`config.mk`:
```
export PLATFORM = ihp-sg13g2
export DESIGN_NAME = icache_refill_unit_flat
export DESIGN_NICKNAME = d
export VERILOG_FILES = /design/src/rtl/icache_refill_unit_pkg.sv /design/src/rtl/icache_refill_unit_if.sv /design/src/rtl/icache_refill_unit.sv /design/src/flat_wrapper.sv
export SDC_FILE = /design/constraint.sdc
export NUM_CORES = 1
export LEC_CHECK = 0
export BUFFER_PORTS_ARGS = -buffer_cell sg13g2_buf_2
export CAP_MARGIN = 10
export CORE_UTILIZATION = 35
export DETAILED_ROUTE_END_ITERATION = 6
export SYNTH_ARGS = -nofsm -noshare
export SYNTH_HDL_FRONTEND = slang
export SYNTH_SLANG_ARGS = --single-unit
```
`constraint.sdc`:
```
create_clock -name clk_i -period 6.15 [get_ports clk_i]
set_input_delay 0.3075 -clock clk_i [delete_from_list [all_inputs] [get_ports clk_i]]
set_output_delay 0.3075 -clock clk_i [all_outputs]
set_load 0.02 [all_outputs]
```
`src/rtl/icache_refill_unit_pkg.sv`:
```
// Shared constants and types for the icache line-refill engine.
package icache_refill_unit_pkg;

    localparam int unsigned ICACHE_WORDS_PER_LINE = 4;
    localparam int unsigned ICACHE_BEAT_IDX_W     = 2;
    localparam int unsigned ICACHE_OFFSET_BITS    = 4;

    typedef enum logic [1:0] {
        IDLE = 2'd0,
        REQ  = 2'd1,
        DONE = 2'd2
    } type_refill_state_e;

endpackage : icache_refill_unit_pkg

```
`src/rtl/icache_refill_unit_if.sv`:
```
// Word-beat req/ack bus between the refill engine (master) and instruction memory (slave).
interface icache_refill_unit_if #(
    parameter int unsigned ADDR_W = 32,
    parameter int unsigned DATA_W = 32
);
    logic              mem_req_o;
    logic [ADDR_W-1:0] mem_addr_o;
    logic              mem_ack_i;
    logic [DATA_W-1:0] mem_rdata_i;

    modport master (output mem_req_o, output mem_addr_o, input  mem_ack_i, input  mem_rdata_i);
    modport slave  (input  mem_req_o, input  mem_addr_o, output mem_ack_i, output mem_rdata_i);
endinterface : icache_refill_unit_if

```
`src/rtl/icache_refill_unit.sv`:
```
// Fetches one cache line as four word beats and assembles it into a slot-indexed line buffer.
// Optional: ICACHE_REFILL_CRITICAL_WORD_FIRST_EN starts the burst at the missed word and wraps.
module icache_refill_unit
    import icache_refill_unit_pkg::*;
#(
    parameter int unsigned ICACHE_ADDR_WIDTH = 32,
    parameter int unsigned ICACHE_LINE_WIDTH = 128,
    parameter int unsigned IMEM_BUS_WIDTH    = 32
) (
    input  logic                         clk_i,
    input  logic                         rst_i,
    input  logic [ICACHE_ADDR_WIDTH-1:0] icache2imem_addr_i,
    input  logic                         refill_req_i,
    input  logic                         refill_kill_i,
    output logic                         refill_busy_o,
    output logic                         refill_done_o,
    output logic [ICACHE_LINE_WIDTH-1:0] imem2icache_data_o,
    icache_refill_unit_if.master         mem
);

    localparam int unsigned LINE_ADDR_W = ICACHE_ADDR_WIDTH - ICACHE_OFFSET_BITS;
    localparam int unsigned WORD_OFF_W  = ICACHE_OFFSET_BITS - ICACHE_BEAT_IDX_W;

    type_refill_state_e             state_q, state_d;
    logic [LINE_ADDR_W-1:0]         line_q, line_d;
    logic [ICACHE_BEAT_IDX_W-1:0]   off_q, off_d;
    logic [ICACHE_BEAT_IDX_W-1:0]   cnt_q, cnt_d;
    logic                           kill_q, kill_d;
    logic [ICACHE_BEAT_IDX_W-1:0]   beat_idx;
    logic [ICACHE_WORDS_PER_LINE-1:0] slot_we;
    logic [IMEM_BUS_WIDTH-1:0]      slot_q [ICACHE_WORDS_PER_LINE];
    logic                           unused_addr_bits;

`ifdef ICACHE_REFILL_CRITICAL_WORD_FIRST_EN
    assign beat_idx         = cnt_q + off_q;
    assign unused_addr_bits = ^icache2imem_addr_i[WORD_OFF_W-1:0];
`else
    assign beat_idx         = cnt_q;
    assign unused_addr_bits = ^{icache2imem_addr_i[WORD_OFF_W-1:0], off_q};
`endif

    // Control state register.
    always_ff @(posedge clk_i or posedge rst_i) begin
        if (rst_i) begin
            state_q <= IDLE;
            line_q  <= '0;
            off_q   <= '0;
            cnt_q   <= '0;
            kill_q  <= 1'b0;
        end else begin
            state_q <= state_d;
            line_q  <= line_d;
            off_q   <= off_d;
            cnt_q   <= cnt_d;
            kill_q  <= kill_d;
        end
    end

    // A kill lets the outstanding beat finish, then drops back to IDLE at its ack.
    always_comb begin
        state_d = state_q;
        line_d  = line_q;
        off_d   = off_q;
        cnt_d   = cnt_q;
        kill_d  = kill_q;
        slot_we = '0;
        unique case (state_q)
            IDLE: begin
                if (refill_req_i) begin
                    state_d = REQ;
                    line_d  = icache2imem_addr_i[ICACHE_ADDR_WIDTH-1:ICACHE_OFFSET_BITS];
                    off_d   = icache2imem_addr_i[ICACHE_OFFSET_BITS-1:WORD_OFF_W];
                    cnt_d   = '0;
                    kill_d  = 1'b0;
                end
            end
            REQ: begin
                if (refill_kill_i) begin
                    kill_d = 1'b1;
                end
                if (mem.mem_ack_i) begin
                    slot_we[beat_idx] = 1'b1;
                    cnt_d             = cnt_q + ICACHE_BEAT_IDX_W'(1);
                    if (kill_q || refill_kill_i) begin
                        state_d = IDLE;
                    end else if (cnt_q == ICACHE_BEAT_IDX_W'(ICACHE_WORDS_PER_LINE - 1)) begin
                        state_d = DONE;
                    end
                end
            end
            DONE:    state_d = IDLE;
            default: state_d = IDLE;
        endcase
    end

    // Line buffer: one register per word slot.
    always_ff @(posedge clk_i or posedge rst_i) begin
        if (rst_i) begin
            for (int k = 0; k < int'(ICACHE_WORDS_PER_LINE); k++) begin
                slot_q[k] <= '0;
            end
        end else begin
            for (int k = 0; k < int'(ICACHE_WORDS_PER_LINE); k++) begin
                if (slot_we[k]) begin
                    slot_q[k] <= mem.mem_rdata_i;
                end
            end
        end
    end

    for (genvar g = 0; g < int'(ICACHE_WORDS_PER_LINE); g++) begin : g_line
        assign imem2icache_data_o[g*IMEM_BUS_WIDTH +: IMEM_BUS_WIDTH] = slot_q[g];
    end

    // Outputs decode state and registers only; address is zeroed outside REQ.
    assign mem.mem_req_o  = (state_q == REQ);
    assign mem.mem_addr_o = (state_q == REQ) ? {line_q, beat_idx, {WORD_OFF_W{1'b0}}}
                                             : '0;
    assign refill_busy_o  = (state_q == REQ) || (state_q == DONE);
    assign refill_done_o  = (state_q == DONE);

endmodule : icache_refill_unit

```
`src/flat_wrapper.sv`:
```
// flat-port wrapper written by rule: the top's interface ports become plain ports
module icache_refill_unit_flat import icache_refill_unit_pkg::*;
#(
    parameter int unsigned ICACHE_ADDR_WIDTH = 32,
    parameter int unsigned ICACHE_LINE_WIDTH = 128,
    parameter int unsigned IMEM_BUS_WIDTH    = 32
)
  (clk_i, rst_i, icache2imem_addr_i, refill_req_i, refill_kill_i, refill_busy_o, refill_done_o, imem2icache_data_o, mem_mem_req_o, mem_mem_addr_o, mem_mem_ack_i, mem_mem_rdata_i);
  icache_refill_unit_if mem_i ();
  input  logic clk_i;
  input  logic rst_i;
  input  logic [ICACHE_ADDR_WIDTH-1:0] icache2imem_addr_i;
  input  logic refill_req_i;
  input  logic refill_kill_i;
  output logic refill_busy_o;
  output logic refill_done_o;
  output logic [ICACHE_LINE_WIDTH-1:0] imem2icache_data_o;
  output wire logic [$bits(mem_i.mem_req_o)-1:0] mem_mem_req_o;
  output wire logic [$bits(mem_i.mem_addr_o)-1:0] mem_mem_addr_o;
  input wire logic [$bits(mem_i.mem_ack_i)-1:0] mem_mem_ack_i;
  input wire logic [$bits(mem_i.mem_rdata_i)-1:0] mem_mem_rdata_i;
  assign mem_mem_req_o = mem_i.mem_req_o;
  assign mem_mem_addr_o = mem_i.mem_addr_o;
  assign mem_i.mem_ack_i = mem_mem_ack_i;
  assign mem_i.mem_rdata_i = mem_mem_rdata_i;
  icache_refill_unit #(.ICACHE_ADDR_WIDTH(ICACHE_ADDR_WIDTH), .ICACHE_LINE_WIDTH(ICACHE_LINE_WIDTH), .IMEM_BUS_WIDTH(IMEM_BUS_WIDTH)) u_core (.clk_i(clk_i), .rst_i(rst_i), .icache2imem_addr_i(icache2imem_addr_i), .refill_req_i(refill_req_i), .refill_kill_i(refill_kill_i), .refill_busy_o(refill_busy_o), .refill_done_o(refill_done_o), .imem2icache_data_o(imem2icache_data_o), .mem(mem_i));
endmodule
```
==> summary.md, run 1 <==
| Metric | Value |
|---|---|
| Hold buffers post-CTS | `0` |
| Placement Cell Area | `13670 µm²` |
| Failing checks | `fanout limit` |
| Iteration-0 DRC Markers | `139` |
| Fillers | `1763` |
| Critical path cell sequence | `nand3b_1, nor3_2, buf_1, buf_1, buf_1, mux2_1` |
| Die area | `47120 µm²` |
| Most common cell on crit path | `buf_1` |
| Longest Clk Path Bufs | `3` |
| Switching Share | `24.72%` |
| Die width | `217.1 µm` |
| Vias/cell | `5.772` |
| Max Clk Rate | `506.2 MHz` |
| Cell Count, Final, Fillers Out | `702` |
| Cell area after layout | `15180 µm²` |
| Router iterations before antenna repair | `4` |
| Max cap viols | `0` |
| Yosys warns | `1` |
| Critical path class | `reg -> reg` |
| GPL Wtd Cong | `0.5893` |
| Mapped Area | `11600 µm²` |
| Slew Viols, Final | `0` |
| Site row count | `47` |
| Metal3 wire len | `12130 µm` |
| WL final | `25320 µm` |
| Root Driver | `buf_8` |
| Worst skew pair latency | `0.38 ns` |
| Setup TNS | `0 ns` |
| # Taps | `0` |
| Ant diodes | `0` |
| Max-fanout violation count | `1` |
| Boundary pin count | `232` |
| RSZ-0062 raised after global routing | `no` |
| Die Ht | `217.1 µm` |
| Part of the power in registers | `49.7%` |
| Commonest non-fill, non-tap cells in the layout | `225 x buf_2, 161 x dfrbpq_1, 154 x mux2_1, 48 x buf_1, 33 x buf_8` |
| Initial Util | `36.00%` |
| Psw | `1.141 mW` |
| Clk slew on worst S/H paths | `0.03 ns` |
| First-pass GRT wire length | `37660 µm` |
| P_leak | `1198 nW` |
| Antenna Nets Post-Route | `0` |
| Distinct cells, synth | `24` |
| Clock power share | `24.0%` |
| Setup Viol. Count Final | `0` |
| Metal4 WL | `48 µm` |
| Post-CTS Setup Bufs | `0` |
| Fraction of final layout cells sized beyond drive strength 1 | `39.89%` |
| HP Class | `in -> reg` |
| Sequential share of the synthesized area | `67.98%` |
| Cell Int Power | `3.474 mW` |
| Peak supply drop | `2.197 mV` |
| CP endpoint kind | `flop` |
| Max Clock Skew | `0.01017 ns` |
| Worst-path fanout max | `8` |
| Overall Global Routing Usage | `7.156%` |
| Slowest stage delay, CP | `0.34 ns` |
| Post-synthesis sequential element count | `161` |
| GRT Residual Overflow | `0` |
| Multi-input gate area in the final layout | `3355 µm²` |
| CTS tree | `done` |
| Crit path time final | `1.975 ns` |
| Drt wl/cell | `36.06 µm` |
| Via count of the first global-routing pass | `4653` |
| HPWL after DPL | `19960 µm` |
| Pwr Total | `4.617 mW` |
| Initial antenna violation count | `0` |
| Critical Path RT | `6.40 ns` |
| Post-Syn Instances | `403` |
| Worst Tran Pin Value | `0.4877 ns` |
| Commonest non-fill, non-tap cell in the layout | `buf_2` |
| Period utilisation layout | `32.12%` |
| Total number of vias | `4052` |
| Num CTS Buffers | `49` |
| Status | `complete, but fails checks` |
| Nets | `772` |
| Avg Cell Area, Syn | `28.79 µm²` |
| Core Region | `32230 µm²` |
| CTS sink cnt | `161` |
| Largest net degree at the start of global routing | `17` |
| P&R area growth vs syn | `30.85%` |
| Critical Path Source Type | `flop` |
| CP max-delay cell | `nor3_2` |
| Sequential cell area | `7887 µm²` |
| Fin. Hold Viols | `0` |
| IO buf count | `225` |
| Number of H-tree levels | `5` |
| Power Density | `304.1 nW/µm²` |
| Drt drc | `0` |
| WP data arrival | `2.23 ns` |
| Final Hold Slack | `0.1177 ns` |
| Part of the power in combinational logic | `26.3%` |
| # placed instances | `652` |
| Slew headroom | `80.55%` |
| # resized after CTS | `0` |
| Wl on Metal2 | `13140 µm` |
## cells by family (layout without fill, tap and decap cells)
kind of cell / count (synthesis) / count (layout) / share of synthesized area, %
buf+inv: 30 / 328 / 3.049
flops: 161 / 161 / 67.98
mux: 156 / 156 / 24.43
other cells: 1 / 2 / 0.06255
compound gates: 7 / 7 / 0.6252
simple gates: 48 / 48 / 3.862
## layout make-up
| type | count | share of cell area, % |
|---|---|---|
| clock inverter | 1 | 0.03585 |
| multi-input combinational | 211 | 22.10 |
| inverter | 5 | 0.1793 |
| clock buffer | 49 | 9.907 |
| timing repair buffer | 273 | 15.74 |
| tie | 2 | 0.09560 |
| sequential | 161 | 51.95 |
## final timing paths
check	from	to	slack, ns	depth (start not counted)
setup reg to reg	u_core.state_q[0]$_DFFE_PP0P_	u_core.imem2icache_data_o[59]$_DFFE_PP0P_	4.17	6
max in group asynchronous	rst_i	u_core.imem2icache_data_o[90]$_DFFE_PP0P_	4.46	8
hold / removal	refill_kill_i	u_core.kill_q$_DFFE_PP0P_	0.12	3
hold reg to reg	u_core.kill_q$_DFFE_PP0P_	u_core.kill_q$_DFFE_PP0P_	0.31	2
min in group asynchronous	rst_i	u_core.line_q[18]$_DFFE_PP0P_	0.25	2
setup / recovery	u_core.state_q[0]$_DFFE_PP0P_	u_core.imem2icache_data_o[59]$_DFFE_PP0P_	4.17	6
## power by group through the flow
stage                     logic, mW  clock network [mW]  registers (mW)
final                          1.21                1.11            2.30
after global routing           1.29                1.17            2.34
after CTS                      1.23                1.12            2.30
after detailed placement       1.23                   0            2.31
after global placement         1.21                   0            2.29
after floorplan               0.516                   0            2.49
## layer usage
| metal | GRT usage (%) | part of all wire (%) |
|---|---|---|
| Metal2 | 17.12 | 52 |
| Metal3 | 12.02 | 48 |
| Metal5 | 0 | 0 |
| Metal4 | 0 | 0.19 |
## critical path, delay by kind of cell (launching register included)
family / cells / cell delay, ns
buffers and inverters: 3 / 0.86
flip-flops: 1 / 0.21
multiplexers: 1 / 0.23
AND/OR/NAND/NOR: 2 / 0.56
## synth_stat cells
cell type  instances  area share, %
a21o_1             2           0.22
buf_4             12            1.5
mux2_2             2           0.34
nand2_1            3           0.19
nor2_2             1          0.094
nor2_1             5           0.31
a21oi_1            2           0.16
dfrbpq_1         161             68
o21ai_1            2           0.16
nor2b_1            1          0.078
nor3_2             1           0.14
buf_2              5           0.39
or3_2              1           0.13
buf_1              5           0.31
nand2b_1           1          0.078
nand2b_2           1           0.13
or2_1              1          0.078
a22oi_1            1          0.093
nand3b_1           2           0.22
inv_1              5           0.23
and2_1            31            2.4
tielo              1          0.063
mux2_1           154             24
buf_8              3           0.61
## per-stage QoR
| stage | worst slack [ns] | utilization [%] |
|---|---|---|
| 3_3_place_gp | 3.943 | 42.42 |
| 2_1_floorplan | 2.895 | - |
| 6_report | 4.175 | 47.10 |
| 5_1_grt | 3.993 | 47.10 |
| 4_1_cts | 4.108 | 47.10 |
| 3_5_place_dp | 3.924 | 42.42 |
## sequential cells by signal (all words and copies together), names as in the netlist
name	count
u_core.beat_idx	2
u_core.imem2icache_data_o	128
u_core.line_q	28
u_core.state_q	2
u_core.kill_q	1
No activity file was read; power rests on OpenSTA's default activity.
==> run 2: changes to the inputs <==
==> constraint.sdc (replaced) <==
create_clock -name clk_i -period 1.66 [get_ports clk_i]
set_input_delay 0.083 -clock clk_i [delete_from_list [all_inputs] [get_ports clk_i]]
set_output_delay 0.083 -clock clk_i [all_outputs]
set_load 0.02 [all_outputs]
==> summary.md, run 2 (synthesized netlist as in run 1, its figures left out) <==
| Metric | Value |
|---|---|
| Failing checks | `fanout limit` |
| Cell area after layout | `16350 µm² (+7.7%)` |
| Fraction of final layout cells sized beyond drive strength 1 | `37.45% (-2.4 points)` |
| Die area | `47120 µm² (unchanged)` |
| # resized after CTS | `0 (unchanged)` |
| Slew Viols, Final | `0 (unchanged)` |
| Status | `complete, but fails checks` |
| Period utilisation layout | `91.23%` |
| Peak supply drop | `7.714 mV (+250%)` |
| Fillers | `1680 (-4.7%)` |
| Overall Global Routing Usage | `7.559% (+0.40 points)` |
| Max-fanout violation count | `1 (unchanged)` |
| Vias/cell | `5.696 (-1.3%)` |
| Initial antenna violation count | `0 (unchanged)` |
| Max cap viols | `0 (unchanged)` |
| Worst-path fanout max | `8 (unchanged)` |
| Die width | `217.1 µm (unchanged)` |
| Setup Viol. Count Final | `0 (unchanged)` |
| Max FFs per register | `128 (unchanged)` |
| Fin. Hold Viols | `0 (unchanged)` |
| Most common cell on crit path | `buf_1` |
| Max Clk Rate | `660.3 MHz` |
| Total number of vias | `4426 (+9.2%)` |
| Placement Cell Area | `13810 µm² (+1.0%)` |
| Most heavily used metal layer in global routing | `Metal2` |
| Die Ht | `217.1 µm (unchanged)` |
| Ant diodes | `0 (unchanged)` |
| Worst Tran Pin Value | `0.2686 ns (-0.2191 ns)` |
| Critical Path Source Type | `flop` |
| Metal4 GRT Util | `0.1114% (+0.11 points)` |
| CP max-delay cell | `dfrbpq_1` |
| First-pass GRT wire length | `40420 µm (+7.3%)` |
| RSZ-0062 raised after global routing | `no` |
| Root Driver | `buf_8` |
| IO buf count | `225 (unchanged)` |
| WL final | `26840 µm (+6.0%)` |
| Crit path time final | `1.514 ns` |
| HPWL after DPL | `19800 µm (-0.77%)` |
| Largest net degree at the start of global routing | `17 (unchanged)` |
| Num CTS Buffers | `49 (unchanged)` |
| HP Class | `in -> async` |
| Slowest stage delay, CP | `0.19 ns (-0.15 ns)` |
| Clk slew on worst S/H paths | `0.03 ns (about the same)` |
| # placed instances | `664 (+1.8%)` |
| P_leak | `1150 nW (-4.0%)` |
| Post-CTS Setup Bufs | `0 (unchanged)` |
| Nets | `847 (+9.7%)` |
| Iteration-0 DRC Markers | `168 (+21%)` |
| Worst path top cell family by delay | `buffers and inverters` |
| Antenna Nets Post-Route | `0 (unchanged)` |
| Hold buffers post-CTS | `63 (+63)` |
| CTS tree | `done` |
| Longest Clk Path Bufs | `3 (unchanged)` |
| Commonest non-fill, non-tap cells in the layout | `233 x buf_2, 161 x dfrbpq_1, 154 x mux2_1, 63 x dlygate4sd3_1, 50 x buf_1` |
| CP endpoint kind | `output port` |
| Router iterations before antenna repair | `4 (unchanged)` |
| # Taps | `0 (unchanged)` |
| Initial Util | `36.00% (unchanged)` |
| GR Util Metal3 | `12.61% (+0.60 points)` |
| Critical Path RT | `1.58 ns (-4.82 ns)` |
| Commonest non-fill, non-tap cell in the layout | `buf_2` |
| Max Clock Skew | `0.006143 ns (-0.004023 ns)` |
| CTS sink cnt | `161 (unchanged)` |
| Worst skew pair latency | `0.37 ns (about the same)` |
| WP data arrival | `1.43 ns (-0.80 ns)` |
| Drt wl/cell | `34.55 µm (-4.2%)` |
| Drt drc | `0 (unchanged)` |
| Number of H-tree levels | `5 (unchanged)` |
| Routing usage on Metal2 | `18.07% (+0.96 points)` |
| Cell Count, Final, Fillers Out | `777 (+11%)` |
| Power Density | `1057 nW/µm² (+250%)` |
| CP bufs+invs | `4 (+1)` |
| Critical path cell sequence | `nand2b_2, inv_1, buf_1, buf_1, and2_1, buf_2` |
| Site row count | `47 (unchanged)` |
| Slew headroom | `89.29% (+8.7 points)` |
| GRT Residual Overflow | `0 (unchanged)` |
| GPL Wtd Cong | `0.6039 (+2.5%)` |
| Boundary pin count | `232 (unchanged)` |
| Core Region | `32230 µm² (unchanged)` |
| Pwr Total | `17.29 mW (+270%)` |
| Final Hold Slack | `0.1016 ns (-0.01610 ns)` |
| Fin util | `50.73% (+3.6 points)` |
| Via count of the first global-routing pass | `5047 (+8.5%)` |
| Dpl ws | `0.3373 ns (-3.586 ns)` |
| Setup TNS | `0 ns (unchanged)` |
| Critical path class | `reg -> out` |
| P&R area growth vs syn | `40.92%` |
| Final worst slack | `0.1456 ns (-4.029 ns)` |
run 2: cell count changes in the layout (fill, tap and decap cells not counted):
| cell | delta |
|---|---|
| buf_2 | +8 |
| buf_1 | +2 |
| inv_4 | +1 |
| buf_8 | +2 |
| inv_1 | -1 |
| dlygate4sd3_1 | +63 |
run 2: worst min-delay path: stages:
cell   delay, ns
buf_2       0.07
inv_4       0.06
buf_1       0.13
run 2: metal layers:
metal	part of all wire, %	wire [µm]
Metal5	0	0
Metal2	53	14120
Metal4	0.82	220
Metal3	47	12500
run 2: final timing paths:
check                                                    from                                          to  slack, ns  cells after the start
worst min register to register      u_core.kill_q$_DFFE_PP0P_                   u_core.kill_q$_DFFE_PP0P_       0.30                      2
worst max-delay path            u_core.state_q[1]$_DFFE_PP0P_                          mem_mem_addr_o[23]       0.15                      6
worst min-delay path                                    rst_i   u_core.imem2icache_data_o[47]$_DFFE_PP0P_       0.10                      3
worst max register to register  u_core.state_q[0]$_DFFE_PP0P_    u_core.imem2icache_data_o[6]$_DFFE_PP0P_       0.34                      4
min in group clk_i                      icache2imem_addr_i[6]                u_core.line_q[2]$_DFFE_PP0P_       0.27                      3
max in group asynchronous                               rst_i  u_core.imem2icache_data_o[125]$_DFFE_PP0P_       1.09                      5
run 2: cell type report:
type	count	area, µm²	share of cell area (%)
clock buffers	49	1504	9.199
clock inverters	1	5.443	0.03329
inverters	5	32.66	0.1997
multi-input cells	211	3355	20.52
flip-flops and latches	161	7887	48.24
tie cells	2	14.52	0.08877
repair buffers	348	3553	21.73
run 2: where the power goes:
part | internal [mW] | total (mW) | switching [mW]
clock | 2.86 | 4.14 | 1.28
combinational | 2.30 | 4.63 | 2.33
sequential | 7.81 | 8.51 | 0.698
total | 13.0 | 17.3 | 4.31
==> run 3: changes to the inputs <==
--- a/config.mk
+++ b/config.mk
@@ -5,7 +5,7 @@
 export SDC_FILE = /design/constraint.sdc
 export NUM_CORES = 1
 export LEC_CHECK = 0
-export BUFFER_PORTS_ARGS = -buffer_cell sg13g2_buf_2
+export BUFFER_PORTS_ARGS = -buffer_cell sg13g2_buf_1
 export CAP_MARGIN = 10
 export CORE_UTILIZATION = 35
 export DETAILED_ROUTE_END_ITERATION = 6
==> summary.md, run 3 (synthesized netlist as in run 1, its figures left out) <==
| Metric | Value |
|---|---|
| Dpl ws | `0.2507 ns (-0.08660 ns)` |
| WP depth | `6 (unchanged)` |
| Status | `complete, but fails checks` |
| Num CTS Buffers | `49 (unchanged)` |
| Period utilisation layout | `85.06% (-6.2 points)` |
| Cell Count, Final, Fillers Out | `777 (unchanged)` |
| Via count of the first global-routing pass | `4885 (-3.2%)` |
| Initial antenna violation count | `0 (unchanged)` |
| Root Driver | `buf_8` |
| Commonest non-fill, non-tap cells in the layout | `273 x buf_1, 161 x dfrbpq_1, 154 x mux2_1, 64 x dlygate4sd3_1, 37 x buf_8` |
| Commonest non-fill, non-tap cell in the layout | `buf_1` |
| HPWL after DPL | `19740 µm (-0.33%)` |
| Switching Share | `25.09% (+0.13 points)` |
| Post-CTS Setup Bufs | `0 (unchanged)` |
| Worst flop-to-flop path startpoint | `u_core.state_q[0]$_DFFE_PP0P_` |
| WL final | `26270 µm (-2.1%)` |
| CTS sink cnt | `161 (unchanged)` |
| Min-delay src | `refill_kill_i` |
| Worst r2r dst | `u_core.imem2icache_data_o[103]$_DFFE_PP0P_` |
| CP max-delay cell | `dfrbpq_1` |
| Die Ht | `217.1 µm (unchanged)` |
| GRT Residual Overflow | `0 (unchanged)` |
| Initial Util | `36.00% (unchanged)` |
| Worst skew pair latency | `0.38 ns (about the same)` |
| P&R area growth vs syn | `37.80%` |
| Worst path top cell family by delay | `buffers and inverters` |
| Max Clk Rate | `708.2 MHz (+7.2%)` |
| Worst Tran Pin Value | `0.2588 ns (-0.009832 ns)` |
| Max-fanout violation count | `1 (unchanged)` |
| Setup Viol. Count Final | `0 (unchanged)` |
| Failing checks | `fanout limit` |
| Die width | `217.1 µm (unchanged)` |
| CTS tree | `done` |
| Hold path endpoint | `u_core.kill_q$_DFFE_PP0P_` |
| Critical path cell sequence | `nand2b_2, inv_1, buf_2, buf_2, and2_1, buf_1` |
| CP bufs+invs | `4 (unchanged)` |
| Nets | `847 (unchanged)` |
| Longest Clk Path Bufs | `3 (unchanged)` |
| Part of the power in combinational logic | `25.1% (-1.7 points)` |
| Fin util | `49.60% (-1.1 points)` |
| Iteration-0 DRC Markers | `146 (-13%)` |
| Metal3 wire len | `12710 µm (+1.6%)` |
| Total number of vias | `4313 (-2.6%)` |
| HP Class | `in -> reg` |
| Final worst slack | `0.2479 ns (+0.1023 ns)` |
| Pwr Total | `16.83 mW (-2.6%)` |
| Max Clock Skew | `0.02507 ns (+0.01893 ns)` |
| Part of the power in registers | `50.4% (+1.2 points)` |
| CP endpoint kind | `output port` |
| Overall Global Routing Usage | `7.335% (-0.22 points)` |
| GPL Wtd Cong | `0.6067 (+0.46%)` |
| Die area | `47120 µm² (unchanged)` |
| IO buf count | `225 (unchanged)` |
| Power Density | `1053 nW/µm² (-0.42%)` |
| Drt wl/cell | `33.81 µm (-2.1%)` |
| Psw | `4.223 mW (-2.1%)` |
| Slew Viols, Final | `0 (unchanged)` |
| Antenna Nets Post-Route | `0 (unchanged)` |
| Critical Path Source Type | `flop` |
| Core Region | `32230 µm² (unchanged)` |
| Ant diodes | `0 (unchanged)` |
| Site row count | `47 (unchanged)` |
| WP data arrival | `1.33 ns (-0.10 ns)` |
| Max cap viols | `0 (unchanged)` |
| Wl on Metal2 | `13240 µm (-6.2%)` |
| First-pass GRT wire length | `38840 µm (-3.9%)` |
| Worst-path fanout max | `8 (unchanged)` |
| Vias/cell | `5.551 (-2.6%)` |
| Peak supply drop | `15.43 mV (+100%)` |
| Metal4 WL | `325 µm (+48%)` |
| # Taps | `0 (unchanged)` |
| Cell Int Power | `12.61 mW (-2.8%)` |
| Critical Path RT | `1.58 ns (about the same)` |
| Max FFs per register | `128 (unchanged)` |
| Slew headroom | `89.68% (+0.39 points)` |
| Setup TNS | `0 ns (unchanged)` |
| R2R Setup Slk | `0.30 ns (-0.04 ns)` |
| Hold Path Depth | `4` |
| Critical path class | `reg -> out` |
| Most common cell on crit path | `buf_2` |
| Router iterations before antenna repair | `4 (unchanged)` |
| Slowest stage delay, CP | `0.19 ns (about the same)` |
| Fin. Hold Viols | `0 (unchanged)` |
| P_leak | `1161 nW (+0.95%)` |
| Drt drc | `0 (unchanged)` |
| Boundary pin count | `232 (unchanged)` |
| Clock power share | `24.5% (+0.5 points)` |
| Largest net degree at the start of global routing | `17 (unchanged)` |
| Reg2reg path depth | `5 (+1)` |
| Clk slew on worst S/H paths | `0.03 ns (about the same)` |
| Fraction of final layout cells sized beyond drive strength 1 | `8.623% (-29 points)` |
| # placed instances | `663 (-0.15%)` |
| Number of H-tree levels | `5 (unchanged)` |
| RSZ-0062 raised after global routing | `no` |
| Crit path time final | `1.412 ns (-0.1023 ns)` |
-- run 3: cell count changes in the layout (fill, tap and decap cells not counted) --
| cell | delta |
|---|---|
| buf_1 | +223 |
| buf_2 | -227 |
| buf_4 | +1 |
| buf_8 | +2 |
| dlygate4sd3_1 | +1 |
-- run 3: worst max path at each step --
stage	endpoint	slack [ns]	startpoint
2_1_floorplan	u_core.imem2icache_data_o[32]$_DFFE_PP0P_	0.64	u_core.state_q[0]$_DFFE_PP0P_
3_3_place_gp	u_core.imem2icache_data_o[97]$_DFFE_PP0P_	0.30	u_core.state_q[0]$_DFFE_PP0P_
3_5_place_dp	u_core.imem2icache_data_o[118]$_DFFE_PP0P_	0.25	u_core.state_q[0]$_DFFE_PP0P_
4_1_cts	mem_mem_addr_o[26]	0.11	u_core.state_q[1]$_DFFE_PP0P_
5_1_grt	u_core.imem2icache_data_o[103]$_DFFE_PP0P_	0.05	u_core.state_q[0]$_DFFE_PP0P_
6_report	mem_mem_addr_o[23]	0.25	u_core.state_q[1]$_DFFE_PP0P_
-- run 3: per-layer routing --
| metal | global-route usage [%] | vias to the layer above | part of all wire, % |
|---|---|---|---|
| Metal5 | 0 | - | 0 |
| Metal2 | 16.88 | 2003 | 50 |
| Metal4 | 0.2042 | 0 | 1.2 |
| Metal1 | - | 2277 | - |
| Metal3 | 12.67 | 33 | 48 |
-- run 3: final cells by class --
type	instances	area, µm²
fillers	1696	16250
flip-flops and latches	161	7887
tie cells	2	14.52
clock inverters	1	5.443
multi-input cells	211	3355
repair buffers	348	3190
inverters	5	32.66
clock buffers	49	1504
-- run 3: stage by stage --
| stage | instance area, µm² | hold slack, ns |
|---|---|---|
| floorplan | 11620 | 0.1786 |
| global placement | 13430 | 0.2597 |
| detailed placement | 13430 | 0.2560 |
| CTS | 15980 | 0.2343 |
| global route | 15990 | 0.1688 |
| finish | 15990 | 0.2409 |
-- run 3: power groups by stage --
stage	sequential, mW	combinational [mW]	clock, mW
floorplan	9.16	1.91	0
global placement	8.47	4.13	0
detailed placement	8.52	4.19	0
CTS	8.50	4.29	4.19
global route	8.63	4.54	4.38
finish	8.48	4.23	4.12
-- run 3: worst register-to-register path, delay by kind of cell (launching register included) --
kind | cells | stage delay (ns)
and+or+nand+nor | 2 | 0.38
buffers and inverters | 2 | 0.43
muxes | 1 | 0.19
DFF | 1 | 0.21
-- run 3: timing repair --
action / in CTS / in global routing
hold buffers: 64 / 0
setup endpoints to repair: 0 / 8
gates resized for setup: 0 / 2
hold endpoints to repair: 160 / 0
